This run uses the IHP SG13G2 PDK with a modified .lib file. The gates' delay, capacitance and power values were changed, so the results differ from those of the original IHP SG13G2. The other PDK files (.lef, .gds, wire RC) are unchanged.

==> src/rtl/uart_rx_core_if.sv <==
`default_nettype none
// +----------------------------------------------------------------------------+
// | Module     : uart_rx_core_if                                               |
// | Description: RX-side bus between uart_rx_core and uart_ctl.                |
// | Revision   : 1.0 - initial release                                         |
// +----------------------------------------------------------------------------+
interface uart_rx_core_if;
  logic       rx_en;
  logic       rx_valid;
  logic [7:0] rx_data;
  logic       rx_break;
  logic       rx_err;
  logic       rx_busy;

  // master = uart_ctl side, slave = receive engine
  modport master (
    output rx_en,
    input  rx_valid, rx_data, rx_break, rx_err, rx_busy
  );

  modport slave (
    input  rx_en,
    output rx_valid, rx_data, rx_break, rx_err, rx_busy
  );
endinterface
`default_nettype wire

==> src/rtl/uart_rx_core.sv <==
`default_nettype none
// +----------------------------------------------------------------------------+
// | Module     : uart_rx_core                                                  |
// | Description: Oversampling UART receiver, 8N1 framing (8E1 when             |
// |              UART_RX_PARITY_EN is defined).                                |
// | Revision   : 1.0 - initial release                                         |
// +----------------------------------------------------------------------------+
module uart_rx_core #(
  parameter int CLKS_PER_BIT = 434,
  parameter int HALF_BIT     = CLKS_PER_BIT / 2
) (
  input  logic            clk,
  input  logic            rst,
  input  logic            rx_in,
  uart_rx_core_if.slave   bus
);

  localparam int CNT_W = $clog2(CLKS_PER_BIT);
  localparam logic [CNT_W-1:0] HALF_LAST = CNT_W'(HALF_BIT - 1);
  localparam logic [CNT_W-1:0] FULL_LAST = CNT_W'(CLKS_PER_BIT - 1);

  localparam logic [2:0] ST_IDLE   = 3'd0;
  localparam logic [2:0] ST_START  = 3'd1;
  localparam logic [2:0] ST_DATA   = 3'd2;
`ifdef UART_RX_PARITY_EN
  localparam logic [2:0] ST_PARITY = 3'd3;
`endif
  localparam logic [2:0] ST_STOP   = 3'd4;
  localparam logic [2:0] ST_HOLD   = 3'd5;

  logic             sync1_q, sync1_d;
  logic             sync2_q, sync2_d;
  logic [2:0]       state_q, state_d;
  logic [CNT_W-1:0] cnt_q,   cnt_d;
  logic [2:0]       idx_q,   idx_d;
  logic [7:0]       shift_q, shift_d;
  logic [7:0]       data_q,  data_d;
  logic             valid_q, valid_d;
  logic             err_q,   err_d;
  logic             break_q, break_d;
  logic             rxs;
  logic             par_ok;
  logic             par_zero;

`ifdef UART_RX_PARITY_EN
  logic             parity_q, parity_d;
  assign par_ok   = ~(^{shift_q, parity_q});
  assign par_zero = ~parity_q;
`else
  assign par_ok   = 1'b1;
  assign par_zero = 1'b1;
`endif

  assign rxs = sync2_q;

  always_comb begin
    sync1_d  = rx_in;
    sync2_d  = sync1_q;
    state_d  = state_q;
    cnt_d    = cnt_q;
    idx_d    = idx_q;
    shift_d  = shift_q;
    data_d   = data_q;
    valid_d  = 1'b0;
    err_d    = 1'b0;
    break_d  = break_q;
`ifdef UART_RX_PARITY_EN
    parity_d = parity_q;
`endif

    if (!bus.rx_en) begin
      // Disabling abandons any partial frame; the last good byte is kept.
      state_d = ST_IDLE;
      cnt_d   = '0;
      idx_d   = '0;
      break_d = 1'b0;
    end else begin
      case (state_q)
        ST_IDLE: begin
          cnt_d = '0;
          idx_d = '0;
          if (!rxs) begin
            state_d = ST_START;
          end
        end

        ST_START: begin
          if (cnt_q == HALF_LAST) begin
            cnt_d   = '0;
            idx_d   = '0;
            state_d = rxs ? ST_IDLE : ST_DATA;
          end else begin
            cnt_d = cnt_q + 1'b1;
          end
        end

        ST_DATA: begin
          if (cnt_q == FULL_LAST) begin
            cnt_d   = '0;
            shift_d = {rxs, shift_q[7:1]};
            if (idx_q == 3'd7) begin
`ifdef UART_RX_PARITY_EN
              state_d = ST_PARITY;
`else
              state_d = ST_STOP;
`endif
            end else begin
              idx_d = idx_q + 1'b1;
            end
          end else begin
            cnt_d = cnt_q + 1'b1;
          end
        end

`ifdef UART_RX_PARITY_EN
        ST_PARITY: begin
          if (cnt_q == FULL_LAST) begin
            cnt_d    = '0;
            parity_d = rxs;
            state_d  = ST_STOP;
          end else begin
            cnt_d = cnt_q + 1'b1;
          end
        end
`endif

        ST_STOP: begin
          if (cnt_q == FULL_LAST) begin
            cnt_d = '0;
            if (rxs) begin
              state_d = ST_IDLE;
              if (par_ok) begin
                data_d  = shift_q;
                valid_d = 1'b1;
              end else begin
                err_d = 1'b1;
              end
            end else if ((shift_q == 8'h00) && par_zero) begin
              break_d = 1'b1;
              state_d = ST_HOLD;
            end else begin
              // Framing error outranks parity; both report through rx_err.
              err_d   = 1'b1;
              state_d = ST_HOLD;
            end
          end else begin
            cnt_d = cnt_q + 1'b1;
          end
        end

        ST_HOLD: begin
          // A line still held low must not be mistaken for the next start bit.
          cnt_d = '0;
          if (rxs) begin
            break_d = 1'b0;
            state_d = ST_IDLE;
          end
        end

        default: begin
          state_d = ST_IDLE;
          cnt_d   = '0;
          idx_d   = '0;
        end
      endcase
    end
  end

  always_ff @(posedge clk) begin
    if (rst) begin
      sync1_q  <= 1'b1;
      sync2_q  <= 1'b1;
      state_q  <= ST_IDLE;
      cnt_q    <= '0;
      idx_q    <= '0;
      shift_q  <= 8'h00;
      data_q   <= 8'h00;
      valid_q  <= 1'b0;
      err_q    <= 1'b0;
      break_q  <= 1'b0;
`ifdef UART_RX_PARITY_EN
      parity_q <= 1'b0;
`endif
    end else begin
      sync1_q  <= sync1_d;
      sync2_q  <= sync2_d;
      state_q  <= state_d;
      cnt_q    <= cnt_d;
      idx_q    <= idx_d;
      shift_q  <= shift_d;
      data_q   <= data_d;
      valid_q  <= valid_d;
      err_q    <= err_d;
      break_q  <= break_d;
`ifdef UART_RX_PARITY_EN
      parity_q <= parity_d;
`endif
    end
  end

  assign bus.rx_valid = valid_q;
  assign bus.rx_data  = data_q;
  assign bus.rx_break = break_q;
  assign bus.rx_err   = err_q;
  assign bus.rx_busy  = (state_q != ST_IDLE);

endmodule
`default_nettype wire

==> src/flat_wrapper.sv <==
// flat-port wrapper written by rule: the top's interface ports become plain ports
module uart_rx_core_flat 
#(
  parameter int CLKS_PER_BIT = 434,
  parameter int HALF_BIT     = CLKS_PER_BIT / 2
)
  (clk, rst, rx_in, bus_rx_en, bus_rx_valid, bus_rx_data, bus_rx_break, bus_rx_err, bus_rx_busy);
  uart_rx_core_if bus_i ();
  input  logic clk;
  input  logic rst;
  input  logic rx_in;
  input wire logic [$bits(bus_i.rx_en)-1:0] bus_rx_en;
  output wire logic [$bits(bus_i.rx_valid)-1:0] bus_rx_valid;
  output wire logic [$bits(bus_i.rx_data)-1:0] bus_rx_data;
  output wire logic [$bits(bus_i.rx_break)-1:0] bus_rx_break;
  output wire logic [$bits(bus_i.rx_err)-1:0] bus_rx_err;
  output wire logic [$bits(bus_i.rx_busy)-1:0] bus_rx_busy;
  assign bus_i.rx_en = bus_rx_en;
  assign bus_rx_valid = bus_i.rx_valid;
  assign bus_rx_data = bus_i.rx_data;
  assign bus_rx_break = bus_i.rx_break;
  assign bus_rx_err = bus_i.rx_err;
  assign bus_rx_busy = bus_i.rx_busy;
  uart_rx_core #(.CLKS_PER_BIT(CLKS_PER_BIT), .HALF_BIT(HALF_BIT)) u_core (.clk(clk), .rst(rst), .rx_in(rx_in), .bus(bus_i));
endmodule
==> config.mk <==
export PLATFORM = ihp-sg13g2
export DESIGN_NAME = uart_rx_core_flat
export DESIGN_NICKNAME = d
export VERILOG_FILES = /design/src/rtl/uart_rx_core_if.sv /design/src/rtl/uart_rx_core.sv /design/src/flat_wrapper.sv
export SDC_FILE = /design/constraint.sdc
export NUM_CORES = 1
export LEC_CHECK = 0
export BUFFER_PORTS_ARGS = -buffer_cell sg13g2_buf_1
export CORE_MARGIN = 18
export CORE_UTILIZATION = 43
export DETAILED_ROUTE_END_ITERATION = 12
export GPL_TIMING_DRIVEN = 0
export LIB_FILES = /design/modified/sg13g2_stdcell_typ_1p20V_25C.lib
export SLEW_MARGIN = 15
export SYNTH_ARGS = -nofsm -noshare
export SYNTH_HDL_FRONTEND = slang
export SYNTH_SLANG_ARGS = --single-unit
==> constraint.sdc <==
create_clock -name clk -period 1.42 [get_ports clk]
set_input_delay 0.284 -clock clk [delete_from_list [all_inputs] [get_ports clk]]
set_output_delay 0.284 -clock clk [all_outputs]
set_load 0.02 [all_outputs]
==> ihp-sg13g2_excerpts/config.mk <==
# Some lines of ihp-sg13g2/config.mk
# A value set with ?= is a default, which the design's own settings replace.
export DONT_USE_CELLS += \
sg13g2_lgcp_1 \
sg13g2_sighold \
sg13g2_slgcp_1 \
sg13g2_dfrbp_2
export IO_PLACER_V ?= Metal2
export IO_PLACER_H ?= Metal3
export MIN_ROUTING_LAYER    ?= Metal2
export MAX_ROUTING_LAYER    ?= Metal5
==> ihp-sg13g2_excerpts/tech.lef <==
# Some lines of ihp-sg13g2/lef/sg13g2_tech.lef
LAYER Metal1
  TYPE ROUTING ;
  DIRECTION HORIZONTAL ;
  PITCH 0.42 ;
  WIDTH 0.16 ;
END Metal1
LAYER Metal2
  TYPE ROUTING ;
  DIRECTION VERTICAL ;
  PITCH 0.48 ;
  WIDTH 0.20 ;
END Metal2
LAYER Metal3
  TYPE ROUTING ;
  DIRECTION HORIZONTAL ;
  PITCH 0.42 ;
  WIDTH 0.20 ;
END Metal3
LAYER Metal4
  TYPE ROUTING ;
  DIRECTION VERTICAL ;
  PITCH 0.48 ;
  WIDTH 0.20 ;
END Metal4
LAYER Metal5
  TYPE ROUTING ;
  DIRECTION HORIZONTAL ;
  PITCH 0.42 ;
  WIDTH 0.20 ;
END Metal5
# Some lines of ihp-sg13g2/lef/sg13g2_stdcell.lef
SITE CoreSite
  CLASS CORE ;
  SIZE 0.48 BY 3.78 ;
END CoreSite
==> ihp-sg13g2_excerpts/setRC.tcl <==
# Some lines of ihp-sg13g2/setRC.tcl
# Resistance in kohm and capacitance in pF, per um of wire. Final timing uses extracted values instead.
set_layer_rc -layer Metal2 -resistance 2.53519E-03 -capacitance 1.69121E-04
set_layer_rc -layer Metal3 -resistance 1.54329E-03 -capacitance 1.82832E-04
set_layer_rc -layer Metal4 -resistance 6.31424E-04 -capacitance 1.66454E-04
set_layer_rc -layer Metal5 -resistance 6.84051E-04 -capacitance 8.57431E-05
set_wire_rc -signal -resistance 2.07259E-03 -capacitance 1.73072E-04
set_wire_rc -clock -resistance 2.48603E-03 -capacitance 1.44812E-04
==> ihp-sg13g2_excerpts/modified/cells.lib <==
/* Modified .lib (not the original IHP SG13G2 values) */
/* Excerpt of the modified library that the flow read. It holds, for a selection of cell families,
   the type with the most instances after synthesis (run 1). It also covers part of the worst setup
   path after synthesis (run 1). Some of that path's arcs have their delay table, with only the
   index points near the path's slews and loads. Where several tables fit an arc's edges, the
   slowest sets its delay; tables that set no delay on this path are left out. The other tables are
   samples, cut to their first index points. Other cells, attributes and tables are omitted. */
/* /design/modified/sg13g2_stdcell_typ_1p20V_25C.lib (modified) */
library (sg13g2_stdcell_typ_1p20V_25C) {
  delay_model : table_lookup;
  capacitive_load_unit (1,pf);
  leakage_power_unit : "1pW";
  time_unit : "1ns";
  voltage_unit : "1V";
  nom_voltage : 1.2;
  power_lut_template (POWER_7x7ds1) {
    variable_1 : input_transition_time;
    variable_2 : total_output_net_capacitance;
  }
  lu_table_template (TIMING_DELAY_7x7ds1) {
    variable_1 : input_net_transition;
    variable_2 : total_output_net_capacitance;
  }
  power_lut_template (passive_POWER_7x1ds1) {
    variable_1 : input_transition_time;
  }
  cell (sg13g2_a21oi_1) {
    area : 9.072;
    cell_leakage_power : 83.5682;
    pin (Y) {
      direction : "output";
      function : "!((A1*A2)+B1)";
    }
    pin (A1) {
      direction : "input";
      capacitance : 0.00220016;
      rise_capacitance : 0.00217972;
      fall_capacitance : 0.0022206;
    }
    pin (A2) {
      direction : "input";
      capacitance : 0.00222613;
      rise_capacitance : 0.00225995;
      fall_capacitance : 0.00219231;
    }
    pin (B1) {
      direction : "input";
      capacitance : 0.00210115;
      rise_capacitance : 0.00215262;
      fall_capacitance : 0.00204969;
    }
  }
  cell (sg13g2_a22oi_1) {
    area : 10.8486;
    pin (Y) {
      direction : "output";
      function : "!((A1*A2)+(B1*B2))";
      timing () {
        related_pin : "A1";
        timing_sense : negative_unate;
        timing_type : combinational;
        when : "(A2 * B1)";
        cell_rise (TIMING_DELAY_7x7ds1) {
          index_1 ("0.0186, 0.0966");
          index_2 ("0.001, 0.0234");
          values ( \
            "0.0908465, 0.311724", \
            "0.137807, 0.367678" \
          );
        }
      }
    }
    pin (A1) {
      direction : "input";
      capacitance : 0.00226564;
      rise_capacitance : 0.00224882;
      fall_capacitance : 0.00228245;
    }
    pin (A2) {
      direction : "input";
      capacitance : 0.00225985;
      rise_capacitance : 0.00229735;
      fall_capacitance : 0.00222236;
    }
    pin (B1) {
      direction : "input";
      capacitance : 0.00221765;
      rise_capacitance : 0.00231779;
      fall_capacitance : 0.00211751;
    }
    pin (B2) {
      direction : "input";
      capacitance : 0.00220123;
      rise_capacitance : 0.00224752;
      fall_capacitance : 0.00215496;
    }
  }
  cell (sg13g2_and2_1) {
    area : 9.072;
    cell_leakage_power : 70.1811;
    pin (X) {
      direction : "output";
      function : "(A*B)";
      timing () {
        related_pin : "A";
        timing_sense : positive_unate;
        timing_type : combinational;
        cell_rise (TIMING_DELAY_7x7ds1) {
          index_1 ("0.0186, 0.0966, 0.174");
          index_2 ("0.001, 0.0234");
          values ( \
            "0.078231, 0.159397", \
            "0.116215, 0.198529", \
            "0.141141, 0.22443" \
          );
        }
      }
    }
    pin (A) {
      direction : "input";
      capacitance : 0.00193235;
      rise_capacitance : 0.00193372;
      fall_capacitance : 0.00193096;
    }
    pin (B) {
      direction : "input";
      capacitance : 0.00192745;
      rise_capacitance : 0.00196802;
      fall_capacitance : 0.00188688;
    }
  }
  cell (sg13g2_buf_2) {
    area : 9.072;
    cell_leakage_power : 116.189;
    pin (X) {
      direction : "output";
      function : "A";
    }
    pin (A) {
      direction : "input";
      capacitance : 0.00222637;
      rise_capacitance : 0.00226355;
      fall_capacitance : 0.00218919;
    }
  }
  cell (sg13g2_buf_4) {
    area : 14.5152;
    pin (X) {
      direction : "output";
      function : "A";
      timing () {
        related_pin : "A";
        timing_sense : positive_unate;
        timing_type : combinational;
        cell_fall (TIMING_DELAY_7x7ds1) {
          index_1 ("0.0186, 0.0966");
          index_2 ("0.001, 0.0936");
          values ( \
            "0.0886713, 0.179837", \
            "0.14178, 0.234378" \
          );
        }
      }
    }
    pin (A) {
      direction : "input";
      capacitance : 0.00314683;
      rise_capacitance : 0.00328032;
      fall_capacitance : 0.00301334;
    }
  }
  cell (sg13g2_dfrbpq_1) {
    area : 48.9888;
    cell_leakage_power : 306.31;
    pin (Q) {
      direction : "output";
      function : "IQ";
      timing () {
        related_pin : "CLK";
        timing_sense : non_unate;
        timing_type : rising_edge;
        cell_fall (TIMING_DELAY_7x7ds1) {
          index_1 ("0.0186, 0.0966");
          index_2 ("0.001, 0.0234");
          values ( \
            "0.200571, 0.271853", \
            "0.249462, 0.320909" \
          );
        }
      }
    }
    pin (CLK) {
      direction : "input";
      capacitance : 0.00207726;
      rise_capacitance : 0.00222701;
      fall_capacitance : 0.00190255;
      internal_power () {
        rise_power (passive_POWER_7x1ds1) {
          index_1 ("0.0186, 0.0966, 0.174");
          values ( \
            "0.00651761, 0.00628969, 0.00630527" \
          );
        }
      }
    }
    pin (D) {
      direction : "input";
      capacitance : 0.00106471;
      rise_capacitance : 0.00105715;
      fall_capacitance : 0.00107229;
    }
    pin (RESET_B) {
      direction : "input";
      capacitance : 0.00381499;
      rise_capacitance : 0.00382244;
      fall_capacitance : 0.00380879;
    }
    ff (IQ,IQN) {
      clear : "RESET_B'";
      clocked_on : "CLK";
      next_state : "D";
    }
  }
  cell (sg13g2_inv_1) {
    area : 5.4432;
    cell_leakage_power : 34.0217;
    pin (Y) {
      direction : "output";
      function : "!(A)";
      timing () {
        related_pin : "A";
        timing_sense : negative_unate;
        timing_type : combinational;
        cell_rise (TIMING_DELAY_7x7ds1) {
          index_1 ("0.0186, 0.0966");
          index_2 ("0.001, 0.0234");
          values ( \
            "0.0300245, 0.123949", \
            "0.0581568, 0.185973" \
          );
        }
      }
    }
    pin (A) {
      direction : "input";
      capacitance : 0.00252336;
      rise_capacitance : 0.0025689;
      fall_capacitance : 0.00247782;
    }
  }
  cell (sg13g2_mux2_1) {
    area : 18.144;
    cell_leakage_power : 234.022;
    pin (X) {
      direction : "output";
      function : "(!S*A0)+(S*A1)";
      timing () {
        related_pin : "S";
        timing_sense : negative_unate;
        timing_type : combinational;
        when : "(A0 * !A1)";
        cell_rise (TIMING_DELAY_7x7ds1) {
          index_1 ("0.0966, 0.174, 0.3294");
          index_2 ("0.001, 0.0234");
          values ( \
            "0.159283, 0.233484", \
            "0.181443, 0.255616", \
            "0.212896, 0.287137" \
          );
        }
      }
      internal_power () {
        related_pin : "S";
        rise_power (POWER_7x7ds1) {
          index_1 ("0.0186, 0.0966, 0.174");
          index_2 ("0.001, 0.0234, 0.039");
          values ( \
            "0.00526453, 0.00548527, 0.00550122", \
            "0.00521155, 0.0054211, 0.00545498", \
            "0.00519345, 0.00536194, 0.00539767" \
          );
        }
      }
    }
    pin (A0) {
      direction : "input";
      capacitance : 0.00255811;
      rise_capacitance : 0.00259717;
      fall_capacitance : 0.00251903;
    }
    pin (A1) {
      direction : "input";
      capacitance : 0.00265384;
      rise_capacitance : 0.00269275;
      fall_capacitance : 0.00261493;
    }
    pin (S) {
      direction : "input";
      capacitance : 0.00464629;
      rise_capacitance : 0.00468886;
      fall_capacitance : 0.00460371;
    }
  }
  cell (sg13g2_nand2b_1) {
    area : 9.072;
    cell_leakage_power : 127.332;
    pin (Y) {
      direction : "output";
      function : "!(!A_N*B)";
      timing () {
        related_pin : "A_N";
        timing_sense : positive_unate;
        timing_type : combinational;
        cell_rise (TIMING_DELAY_7x7ds1) {
          index_1 ("0.0186, 0.0966, 0.174");
          index_2 ("0.001, 0.0234");
          values ( \
            "0.0635497, 0.143427", \
            "0.104238, 0.184812", \
            "0.1299, 0.21121" \
          );
        }
      }
    }
    pin (A_N) {
      direction : "input";
      capacitance : 0.00168163;
      rise_capacitance : 0.00170407;
      fall_capacitance : 0.0016592;
    }
    pin (B) {
      direction : "input";
      capacitance : 0.00226903;
      rise_capacitance : 0.00235778;
      fall_capacitance : 0.00218028;
    }
  }
  cell (sg13g2_nor2b_1) {
    area : 9.072;
    cell_leakage_power : 95.0883;
    pin (Y) {
      direction : "output";
      function : "!(A+!B_N)";
      timing () {
        related_pin : "A";
        timing_sense : negative_unate;
        timing_type : combinational;
        cell_rise (TIMING_DELAY_7x7ds1) {
          index_1 ("0.0186, 0.0966");
          index_2 ("0.001, 0.0234, 0.039");
          values ( \
            "0.0363817, 0.173131, 0.266004", \
            "0.0600017, 0.209461, 0.302452" \
          );
        }
      }
      internal_power () {
        related_pin : "B_N";
        rise_power (POWER_7x7ds1) {
          index_1 ("0.0186, 0.0966, 0.174");
          index_2 ("0.001, 0.0234, 0.039");
          values ( \
            "0.00222658, 0.00231193, 0.00230584", \
            "0.00217574, 0.00228499, 0.0023328", \
            "0.00215872, 0.00225907, 0.00226255" \
          );
        }
      }
    }
    pin (A) {
      direction : "input";
      capacitance : 0.00309889;
      rise_capacitance : 0.00317722;
      fall_capacitance : 0.00302055;
    }
    pin (B_N) {
      direction : "input";
      capacitance : 0.00240189;
      rise_capacitance : 0.0024339;
      fall_capacitance : 0.00236988;
    }
  }
  cell (sg13g2_o21ai_1) {
    area : 9.072;
    cell_leakage_power : 130.439;
    pin (Y) {
      direction : "output";
      function : "!((A1+A2)*B1)";
      timing () {
        related_pin : "B1";
        timing_sense : negative_unate;
        timing_type : combinational;
        when : "(!A1 * A2)";
        cell_fall (TIMING_DELAY_7x7ds1) {
          index_1 ("0.0186, 0.0966, 0.174, 0.3294");
          index_2 ("0.001, 0.0234, 0.039");
          values ( \
            "0.0387763, 0.159285, 0.2409", \
            "0.0651747, 0.209429, 0.292273", \
            "0.0791928, 0.252296, 0.340759", \
            "0.0971277, 0.318397, 0.421989" \
          );
        }
      }
    }
    pin (A1) {
      direction : "input";
      capacitance : 0.00316926;
      rise_capacitance : 0.00325633;
      fall_capacitance : 0.00308218;
    }
    pin (A2) {
      direction : "input";
      capacitance : 0.00314016;
      rise_capacitance : 0.00331589;
      fall_capacitance : 0.00296444;
    }
    pin (B1) {
      direction : "input";
      capacitance : 0.00301705;
      rise_capacitance : 0.00310164;
      fall_capacitance : 0.00293246;
    }
  }
  cell (sg13g2_or2_1) {
    area : 9.072;
    cell_leakage_power : 108.001;
    pin (X) {
      direction : "output";
      function : "(A+B)";
    }
    pin (A) {
      direction : "input";
      capacitance : 0.00266625;
      rise_capacitance : 0.00265604;
      fall_capacitance : 0.00267645;
    }
    pin (B) {
      direction : "input";
      capacitance : 0.00248089;
      rise_capacitance : 0.00253688;
      fall_capacitance : 0.00242489;
    }
  }
  cell (sg13g2_or4_1) {
    area : 14.5152;
    pin (X) {
      direction : "output";
      function : "(A+B+C+D)";
      timing () {
        related_pin : "B";
        timing_sense : positive_unate;
        timing_type : combinational;
        cell_fall (TIMING_DELAY_7x7ds1) {
          index_1 ("0.0186, 0.0966");
          index_2 ("0.001, 0.0234, 0.039");
          values ( \
            "0.273801, 0.40507, 0.467337", \
            "0.313855, 0.445361, 0.507902" \
          );
        }
      }
    }
    pin (A) {
      direction : "input";
      capacitance : 0.00279488;
      rise_capacitance : 0.0028091;
      fall_capacitance : 0.00278065;
    }
    pin (B) {
      direction : "input";
      capacitance : 0.00269692;
      rise_capacitance : 0.00273483;
      fall_capacitance : 0.00265902;
    }
    pin (C) {
      direction : "input";
      capacitance : 0.00266154;
      rise_capacitance : 0.0027166;
      fall_capacitance : 0.00260649;
    }
    pin (D) {
      direction : "input";
      capacitance : 0.00257287;
      rise_capacitance : 0.0026855;
      fall_capacitance : 0.00246025;
    }
  }
  cell (sg13g2_tiehi) {
    area : 7.2576;
    cell_leakage_power : 29.033;
    pin (L_HI) {
      direction : "output";
      function : "1";
    }
  }
  cell (sg13g2_xnor2_1) {
    area : 14.5152;
    cell_leakage_power : 112.965;
    pin (Y) {
      direction : "output";
      function : "!(A^B)";
      timing () {
        related_pin : "A";
        timing_sense : non_unate;
        timing_type : combinational;
        cell_rise (TIMING_DELAY_7x7ds1) {
          index_1 ("0.0186, 0.0966, 0.174");
          index_2 ("0.001, 0.0234, 0.039");
          values ( \
            "0.0500444, 0.171502, 0.254239", \
            "0.0753828, 0.201096, 0.284169", \
            "0.0911234, 0.226658, 0.310448" \
          );
        }
      }
    }
    pin (A) {
      direction : "input";
      capacitance : 0.00455365;
      rise_capacitance : 0.00458053;
      fall_capacitance : 0.00452677;
    }
    pin (B) {
      direction : "input";
      capacitance : 0.00412153;
      rise_capacitance : 0.00413878;
      fall_capacitance : 0.00410428;
    }
  }
}
(results with the modified .lib)
## After elaboration in Yosys (flattened, before gate mapping)

Cells that the tools add are included.

| word-level totals | value |
|---|---|
| register bits | 36 |
| input bits | 4 |
| output and inout bits | 12 |
| word-level logic and storage cells | 69 |

| operators by class | value |
|---|---|
| equal/unequal tests | 16 |
| bitwise gates (word level) | 4 |
| reduce and logical (&&, ||, !) cells | 14 |
| add/subtract/negate cells | 2 |
| mux-type cells | 23 |

Operator list:

| operator | number |
|---|---|
| two-way mux 3 bit | 10 |
| two-way mux 9 bit | 2 |
| case mux 9 bit (2 select lines) | 1 |
| case mux 3 bit (5 select lines) | 1 |
| != test 2 x 1 -> 1 bit (second input constant) | 6 |
| adder 9 x 1 -> 9 bit (second input constant) | 1 |
| equality test 3 bit (second input constant) | 3 |
| equality test 9 x 8 -> 1 bit (second input constant) | 1 |
| equality test 9 bit (second input constant) | 1 |
| case mux 3 bit (3 select lines) | 1 |
| zero test 8 bit | 1 |
| AND reduction 4 bit | 2 |
| two-way mux 1 bit | 6 |
| != test 2 bit (second input constant) | 3 |
| AND reduction 6 bit | 1 |
| OR reduction 2 bit | 3 |
| AND reduction 5 bit | 1 |
| OR reduction 5 bit | 1 |
| inverter 1 bit | 4 |
| OR reduction 4 bit | 1 |
| adder 3 x 1 -> 3 bit (second input constant) | 1 |
| equality test 3 x 1 -> 1 bit (second input constant) | 1 |
| equality test 3 x 2 -> 1 bit (second input constant) | 1 |
| zero test 3 bit | 1 |
| other kinds (5) | 5 |

## Logic depth before layout (Yosys ltp)

Gate-level depths: netlist (run 1).

| logic depth | value |
|---|---|
| depth in word-level cells | 5 |
| depth in mapped cells | 8 |
| mapped depth without buffers | 5 |

## Least setup slack after synthesis (run 1)

No wires, ideal clock.

| path | value |
|---|---|
| path kind | register -> register |
| start | reg u_core.cnt_q[1] |
| end | reg u_core.state_q[1] |
| clock period less this slack | 1.478 ns |
| data arrival time | 1.324 ns |
| data required time | 1.266 ns |
| stages on the path, launching flop included | 7 |
| setup time | 0.154 ns |
| setup slack | -0.058 ns |
| buffers on the path | 1 |
| path through | dfrbpq_1 or2_1 buf_4 or4_1 a22oi_1 o21ai_1 mux2_1 |

| between the ends | value |
|---|---|
| cells in the longest elaborated chain, start to end | 3 |
| elaborated cells on any way between the ends | 6 |
| those cells by class | 5 x eq/ne; 1 x reduce/logical |

RTL lines:

| element | line | RTL |
|---|---|---|
| start, declared | uart_rx_core.sv:34 | `logic [CNT_W-1:0] cnt_q, cnt_d;` |
| start signal, assigned | uart_rx_core.sv:188 | `cnt_q <= cnt_d;` |
| equality test 9 bit / equality test 9 x 8 -> 1 bit (equally long branches) | uart_rx_core.sv:98, uart_rx_core.sv:128, uart_rx_core.sv:88 |  |
| != test 2 x 1 -> 1 bit (no line) | - |  |
| AND reduction 6 bit (no line) (*) | - |  |
| end signal, assigned | uart_rx_core.sv:187 | `state_q <= state_d;` |
| end, declared | uart_rx_core.sv:33 | `logic [2:0] state_q, state_d;` |

Every way passes the cells marked *; elsewhere a longest branch is shown, timed or not.
A chain may end at the register's enable or synchronous reset.

## Worst setup path in the final report (run 1)

| path | value |
|---|---|
| start | reg u_core.cnt_q[2] |
| end | reg u_core.state_q[2] |

Same word-level chain as after synthesis.

## Use of the excerpt's cells after synthesis (run 1)

Cells by type:

| library cell | number | area of all instances (µm²) |
|---|---|---|
| dfrbpq_1 | 36 | 1,763.6 |
| nor2b_1 | 21 | 190.5 |
| mux2_1 | 20 | 362.9 |
| a21oi_1 | 10 | 90.7 |
| and2_1 | 9 | 81.6 |
| nand2b_1 | 7 | 63.5 |
| inv_1 | 7 | 38.1 |
| xnor2_1 | 6 | 87.1 |
| or2_1 | 6 | 54.4 |
| o21ai_1 | 5 | 45.4 |
| or4_1 | 4 | 58.1 |
| buf_2 | 4 | 36.3 |
| a22oi_1 | 3 | 32.5 |
| buf_4 | 2 | 29.0 |
| tiehi | 1 | 7.3 |
| types not in the excerpt (13) | 56 | 528.0 |
| all cells | 197 | 3,469.0 |

## Worst setup path after synthesis (run 1), arc by arc

No wires, ideal clock.

| launch | value |
|---|---|
| path kind | register -> register |
| clock arrival at the launching flip-flop | 0.0000 ns |

Arc by arc:

| library cell | timing arc | edges | slew at the input (ns) | fanout | load capacitance (pF) | cell delay (ns) | output arrival (ns) |
|---|---|---|---|---|---|---|---|
| dfrbpq_1 | CLK->Q | rise->fall | 0.0000 | 4 | 0.0108 | 0.2202 | 0.2202 |
| or2_1 | A->X | fall->fall | 0.0556 | 1 | 0.0030 | 0.1699 | 0.3901 |
| buf_4 | A->X | fall->fall | 0.0434 | 7 | 0.0223 | 0.1266 | 0.5167 |
| or4_1 | B->X | fall->fall | 0.0464 | 3 | 0.0075 | 0.3260 | 0.8427 |
| a22oi_1 | A1->Y | fall->rise | 0.0872 | 1 | 0.0031 | 0.1536 | 0.9963 |
| o21ai_1 | B1->Y | rise->fall | 0.1216 | 3 | 0.0138 | 0.1575 | 1.1539 |
| mux2_1 | S->X | fall->rise | 0.1333 | 1 | 0.0011 | 0.1700 | 1.3238 |

| end of the path | value |
|---|---|
| data arrival time | 1.3238 ns |
| data required time | 1.2661 ns |
| setup slack | -0.0578 ns |

(results with the modified .lib)
==> results of run 1 <==
final timing paths:
check	to	slack [ns]
max	u_core.state_q[2]	-0.24
max reg2reg	u_core.state_q[2]	-0.24
min	u_core.sync1_q	0.19
min reg2reg	u_core.rxs	0.40
critical path, delay by kind of cell (launching register included):
kind	cells	cell delay (ns)
mux	1	0.15
buf+inv	3	0.40
simple gates	2	0.45
compound gates	2	0.26
flops	1	0.25
cell usage in the layout, fill, tap and decap left out, types with 2 or more instances in the layout:
cell      count
tiehi        36
nand4_1       4
buf_1        40
a22oi_1       3
nor3_1        5
buf_2        12
or3_1         2
nand2_1       5
o21ai_1       5
a21oi_2       6
mux2_1       19
xnor2_1       6
nand2_2       2
nor2b_1      18
a21o_1        3
buf_8         6
a221oi_1      2
or2_1         6
nor2b_2       3
nand2b_1      6
or4_1         4
dfrbpq_1     29
inv_1         6
nor2_1       14
buf_4        11
nand3_1       5
dfrbpq_2      7
a21oi_1       4
nor4_1        3
xor2_1        2
nor2_2        2
and2_1        9
registers in the layout, indices dropped and copies added (netlist names):
name and flops:
u_core.shift_q 8, u_core.state_q 3, u_core.idx_q 3, u_core.bus.rx_err 1, u_core.cnt_q 9, u_core.bus.rx_valid 1
u_core.rxs 1, u_core.bus.rx_break 1, u_core.bus.rx_data 8, u_core.sync1_q 1
cell families (layout without fill, tap and decap cells):
group           Yosys count  count (layout)
compound gates           23              23
xor+xnor                  8               8
buf+inv                  17              77
flops                    36              36
mux                      20              20
other cells               1              36
simple gates             92              92
power by group through the flow:
stage	registers (mW)	logic, mW	clock network [mW]
floorplan	0.817	0.0227	0
global placement	0.817	0.0309	0
detailed placement	0.817	0.0329	0
CTS	0.804	0.0370	0.396
global route	0.803	0.0452	0.437
finish	0.805	0.0390	0.373
metal layers:
metal | part of all wire [%] | GRT usage (%) | up-vias | wire length (um)
Metal4 | 3.7 | 0 | 0 | 220
Metal3 | 47 | 9.471 | 39 | 2811
Metal2 | 50 | 13.17 | 680 | 2994
Metal1 | - | - | 854 | -
Metal5 | 0 | 0 | - | 0
area by class of cell:
cell class / instances / area, um^2
fill: 438 / 3300
sequential: 36 / 1776
multi-input combinational: 143 / 1638
timing repair buffer: 46 / 457.2
tie: 36 / 261.3
clock buffer: 16 / 188.7
buffer: 8 / 99.79
inverter: 7 / 39.92
what timing repair did:
item                       in CTS  in global routing
pin swaps                      16                 14
resized for setup              32                 15
hold endpoints to repair        0                  0
setup endpoints to repair      33                 34
hold buffers                    0                  0
setup buffers                  20                  6
metrics by stage:
step / hold slack [ns] / cells
after global placement: 0.3686 / 247
after detailed placement: 0.3752 / 254
after CTS: 0.1730 / 288
after floorplan: 0.3409 / 232
final: 0.1919 / 292
after global routing: 0.1847 / 292
==> reports/results.txt, run 1 <==
# setup viols final = 28
sw power = 0.2411 mW
Reg2Reg Depth = 8
Die ar. = 15,830 um^2
first-pass GRT wire length = 9597 um
Slew Viols, Final = 0
critical path startpoint = u_core.cnt_q[2]
synthesized-area fraction occupied by and/or/nand/nor cells = 24.53%
top-count cell post-synth = dfrbpq_1
Crit Path Class = flip-flop to flip-flop
nets@finish = 291
worst rel slew slack = 89.32%
Clk pin slew, worst setup/hold paths = 0.06 ns
WHS Path Cells = 2
share of cells above drive strength 1 = 18.84%
Crit Path Max Fanout = 6
Initial Util = 44.69%
H-tree levels = 3
Cells after Synth = 197
DR WL/cell = 20.64 um
Setup WS post-layout = -0.2355 ns
worst-margin pin slew = 0.2679 ns
Pre-antenna DRT Iters = 4
Worst R2R Start = u_core.cnt_q[2]
critical path arrival = 1.83 ns
GPL Wtd Cong = 0.4843
VDD IR max = 2134 uV
slowest cell on the critical path = or4_1
vias in the first global route = 1,651
worst path required time = 1.59 ns
Max Freq = 0.6040 GHz
Antenna Cells = 0
Hold Crit Class = input pin to flip-flop
Final min period = 1.656 ns
Longest Clk Path Bufs = 2
Mapped Avg Cell Area = 17.61 um^2
height of the die = 125.8 um
via/cell ratio = 5.387
initial antenna violation count = 0
worst skew pair latency = 0.32 ns
Initial DRC Count = 70
DP HPWL = 3965 um
sequential share of power = 66.1%
Setup Slack @ Placement = -0.5290 ns
pins over their fanout limit = 0
Critical Path, Cell by Cell = or2_1, buf_8, buf_1, or4_1, a21oi_2, o21ai_1, buf_2, mux2_1
row cnt = 23
Leak Pwr = 122.6 nW
Fin Setup TNS = -4.383 ns
top post-synthesis cells by area = dfrbpq_1 (51%), mux2_1 (10%), nor2b_1 (5.5%)
gr usage total = 5.550%
commonest cells in the netlist = dfrbpq_1 (36), nor2b_1 (21), mux2_1 (20)
Max Clock Skew = 0.005867 ns
vias = 1,573
Synth top area share = 50.84%
hold path start = rx_in
Synth-to-Final Area Change = 28.61%
Yosys top cell by area = dfrbpq_1
Comb power frac = 3.2%
mux cell area share after synthesis = 10.46%
post-synthesis compound-gate area fraction = 6.796%
tapcell count = 0
gr ovfl total = 0
Mapped Area = 3469 um^2
pwr dens = 272.7 nW/um^2
CTS root buf = buf_4
status = finished, violations left
Worst path max stage delay = 0.27 ns
Die W = 125.8 um
Final Total Pwr = 1.217 mW
yosys warns = 1
Worst Setup Start Kind = flip-flop
largest family of logic cells by synthesized area = simple AND/OR/NAND/NOR gates
clock sink total = 36
Yosys reg bits = 36
post-route ant nets = 0
RSZ-0062 raised after global routing = true
failing checks = negative setup slack
Seq/Total Area, Yosys = 50.84%
post-route design area = 4462 um^2
Worst setup EP type = flip-flop
# IOs = 16
Switching Share = 19.81%
Synth cell types = 28
Most used DFF post-synth = dfrbpq_1
final wirelength = 6027 um
Cell Area, Placed = 3892 um^2
Period Utilization, post-route = 116.6%
TritonCTS clock tree = built
final hold violation count = 0
Core Util, Final = 57.48%
largest net degree at the start of global routing = 9
xor and xnor area share after synthesis = 3.347%
Int Pwr = 0.9757 mW
CTS buffer count = 9
Residual DRC = 0
IO Port Bufs = 15
Max Cap Viol = 0
area of the core = 7762 um^2
clock network power share = 30.7%
(Power assumes the default switching activity.)
==> inputs of run 2 (changes only) <==
--- a/config.mk
+++ b/config.mk
@@ -11,6 +11,8 @@
 export DETAILED_ROUTE_END_ITERATION = 12
 export GPL_TIMING_DRIVEN = 0
 export LIB_FILES = /design/modified/sg13g2_stdcell_typ_1p20V_25C.lib
+export RECOVER_POWER = 25
+export REMOVE_ABC_BUFFERS = 1
 export SLEW_MARGIN = 15
 export SYNTH_ARGS = -nofsm -noshare
 export SYNTH_HDL_FRONTEND = slang
(results with the modified .lib)
==> run 2 against run 1 <==
- the run still ends with negative setup slack unresolved
- critical path type unchanged
- fmax rose by 3.3%
- combinational power fell by 12%
- largest cell class unchanged
- critical endpoint unchanged
- via count down 5.0%
==> reports/results.txt, run 2 (synthesis results as in run 1) <==
status = finished, violations left
failing checks = negative setup slack
Slew Viols, Final = 0
Synth-to-Final Area Change = 23.74%
Largest Register = u_core.cnt_q
first-pass GRT wire length = 8647 um
Crit Path Class = flip-flop to flip-flop
Max Freq = 0.6238 GHz
initial antenna violation count = 0
Die ar. = 15,830 um^2
gr ovfl total = 0
slowest cell on the critical path = or4_1
placed cells = 245
DP HPWL = 3821 um
most frequent cells in the layout = buf_1 (36), tiehi (36), dfrbpq_1 (29)
final hold violation count = 0
pwr dens = 277.2 nW/um^2
Period Utilization, post-route = 112.9%
share of cells above drive strength 1 = 17.73%
final wirelength = 5570 um
CTS buffer count = 9
Longest Clk Path Bufs = 2
Initial Util = 44.69%
Setup Slack @ Placement = -0.5882 ns
# setup viols final = 28
Final min period = 1.603 ns
gr usage total = 5.023%
pins over their fanout limit = 0
GPL Wtd Cong = 0.4481
worst skew pair latency = 0.32 ns
Residual DRC = 0
post-route ant nets = 0
largest net degree at the start of global routing = 9
worst path required time = 1.59 ns
worst-margin pin slew = 0.2878 ns
height of the die = 125.8 um
H-tree levels = 3
# hold bufs at CTS = 0
Critical Path, Cell by Cell = or2_2, buf_1, nor3_1, or4_1, o21ai_1, mux2_1
TritonCTS clock tree = built
critical path arrival = 1.77 ns
area of the core = 7762 um^2
Crit Path Max Fanout = 5
Leak Pwr = 126.9 nW
Setup WS post-layout = -0.1830 ns
tapcell count = 0
CTS root buf = buf_4
worst hold slack = 0.1970 ns
# IOs = 16
Die W = 125.8 um
Pre-antenna DRT Iters = 4
max reg flops = 9
Core Util, Final = 55.31%
Clk pin slew, worst setup/hold paths = 0.05 ns
Max Cap Viol = 0
post-route design area = 4293 um^2
worst rel slew slack = 88.52%
Worst setup EP type = flip-flop
Hold Crit Class = input pin to flip-flop
RSZ-0062 raised after global routing = true
Filler cells = 432
Worst Setup Start Kind = flip-flop
DR WL/cell = 19.75 um
VDD IR max = 2710 uV
Worst path max stage delay = 0.33 ns
vias in the first global route = 1,526
via/cell ratio = 5.298
row cnt = 23
Antenna Cells = 0
vias = 1,494
IO Port Bufs = 15
Initial DRC Count = 85
nets@finish = 284
clock sink total = 36
Cell Area, Placed = 3796 um^2
final non-filler cell total = 282
Max Clock Skew = 0.006856 ns
==> run 2: cell count changes in the layout (fill, tap and decap cells not counted), sizes merged <==
| cell | before | now |
|---|---|---|
| buf | 70 | 60 |
==> run 2: repair_timing <==
item / CTS / global route
pin swaps: 12 / 12
cloned: 0 / 0
endpoints found under the hold margin: 0 / 0
gates resized for setup: 25 / 13
endpoints found under the setup margin: 32 / 33
setup buffers: 17 / 7
==> run 2: final timing paths <==
check | start | endpoint | slack [ns] | cells past startpoint
hold / removal | rx_in | u_core.sync1_q | 0.20 | 2
hold reg to reg | u_core.sync1_q | u_core.rxs | 0.40 | 1
setup reg to reg | u_core.cnt_q[1] | u_core.state_q[2] | -0.18 | 6
setup / recovery | u_core.cnt_q[1] | u_core.state_q[2] | -0.18 | 6
==> run 2: where the power goes <==
part           internal (mW)  switching [mW]
Sequential             0.804         0.00204
Combinational        0.00762          0.0267
Clock                  0.150           0.200
Total                  0.962           0.228
==> run 2: layout make-up <==
class | count | area, um^2 | area share [%]
Inverter | 7 | 39.92 | 0.9298
Sequential cell | 36 | 1776 | 41.38
Timing Repair Buffer | 47 | 410.1 | 9.552
Multi-Input combinational cell | 143 | 1638 | 38.17
Tie cell | 36 | 261.3 | 6.086
Clock buffer | 13 | 166.9 | 3.888
==> run 2: metal layers <==
metal   track usage [%]  wire length, um  vias to the layer above
Metal1                -                -                      832
Metal2            12.28             2955                      636
Metal3            8.296             2463                       23
Metal4                0              147                        3
Metal5                0                4                        -
==> run 2: stage by stage <==
stage                     TNS [ns]  total power [mW]
after floorplan             -4.093            0.8351
after global placement      -12.34            0.8457
after detailed placement    -12.14            0.8482
after CTS                   -2.892             1.207
after global routing        -5.738             1.257
final                       -2.895             1.190
==> run 2: critical path, delay by kind of cell, from the launching register on <==
kind / cells / cell delay, ns
AOI/OAI and AO/OA: 1 / 0.27
buffers and inverters: 1 / 0.13
DFF: 1 / 0.26
muxes: 1 / 0.23
and+or+nand+nor: 3 / 0.55
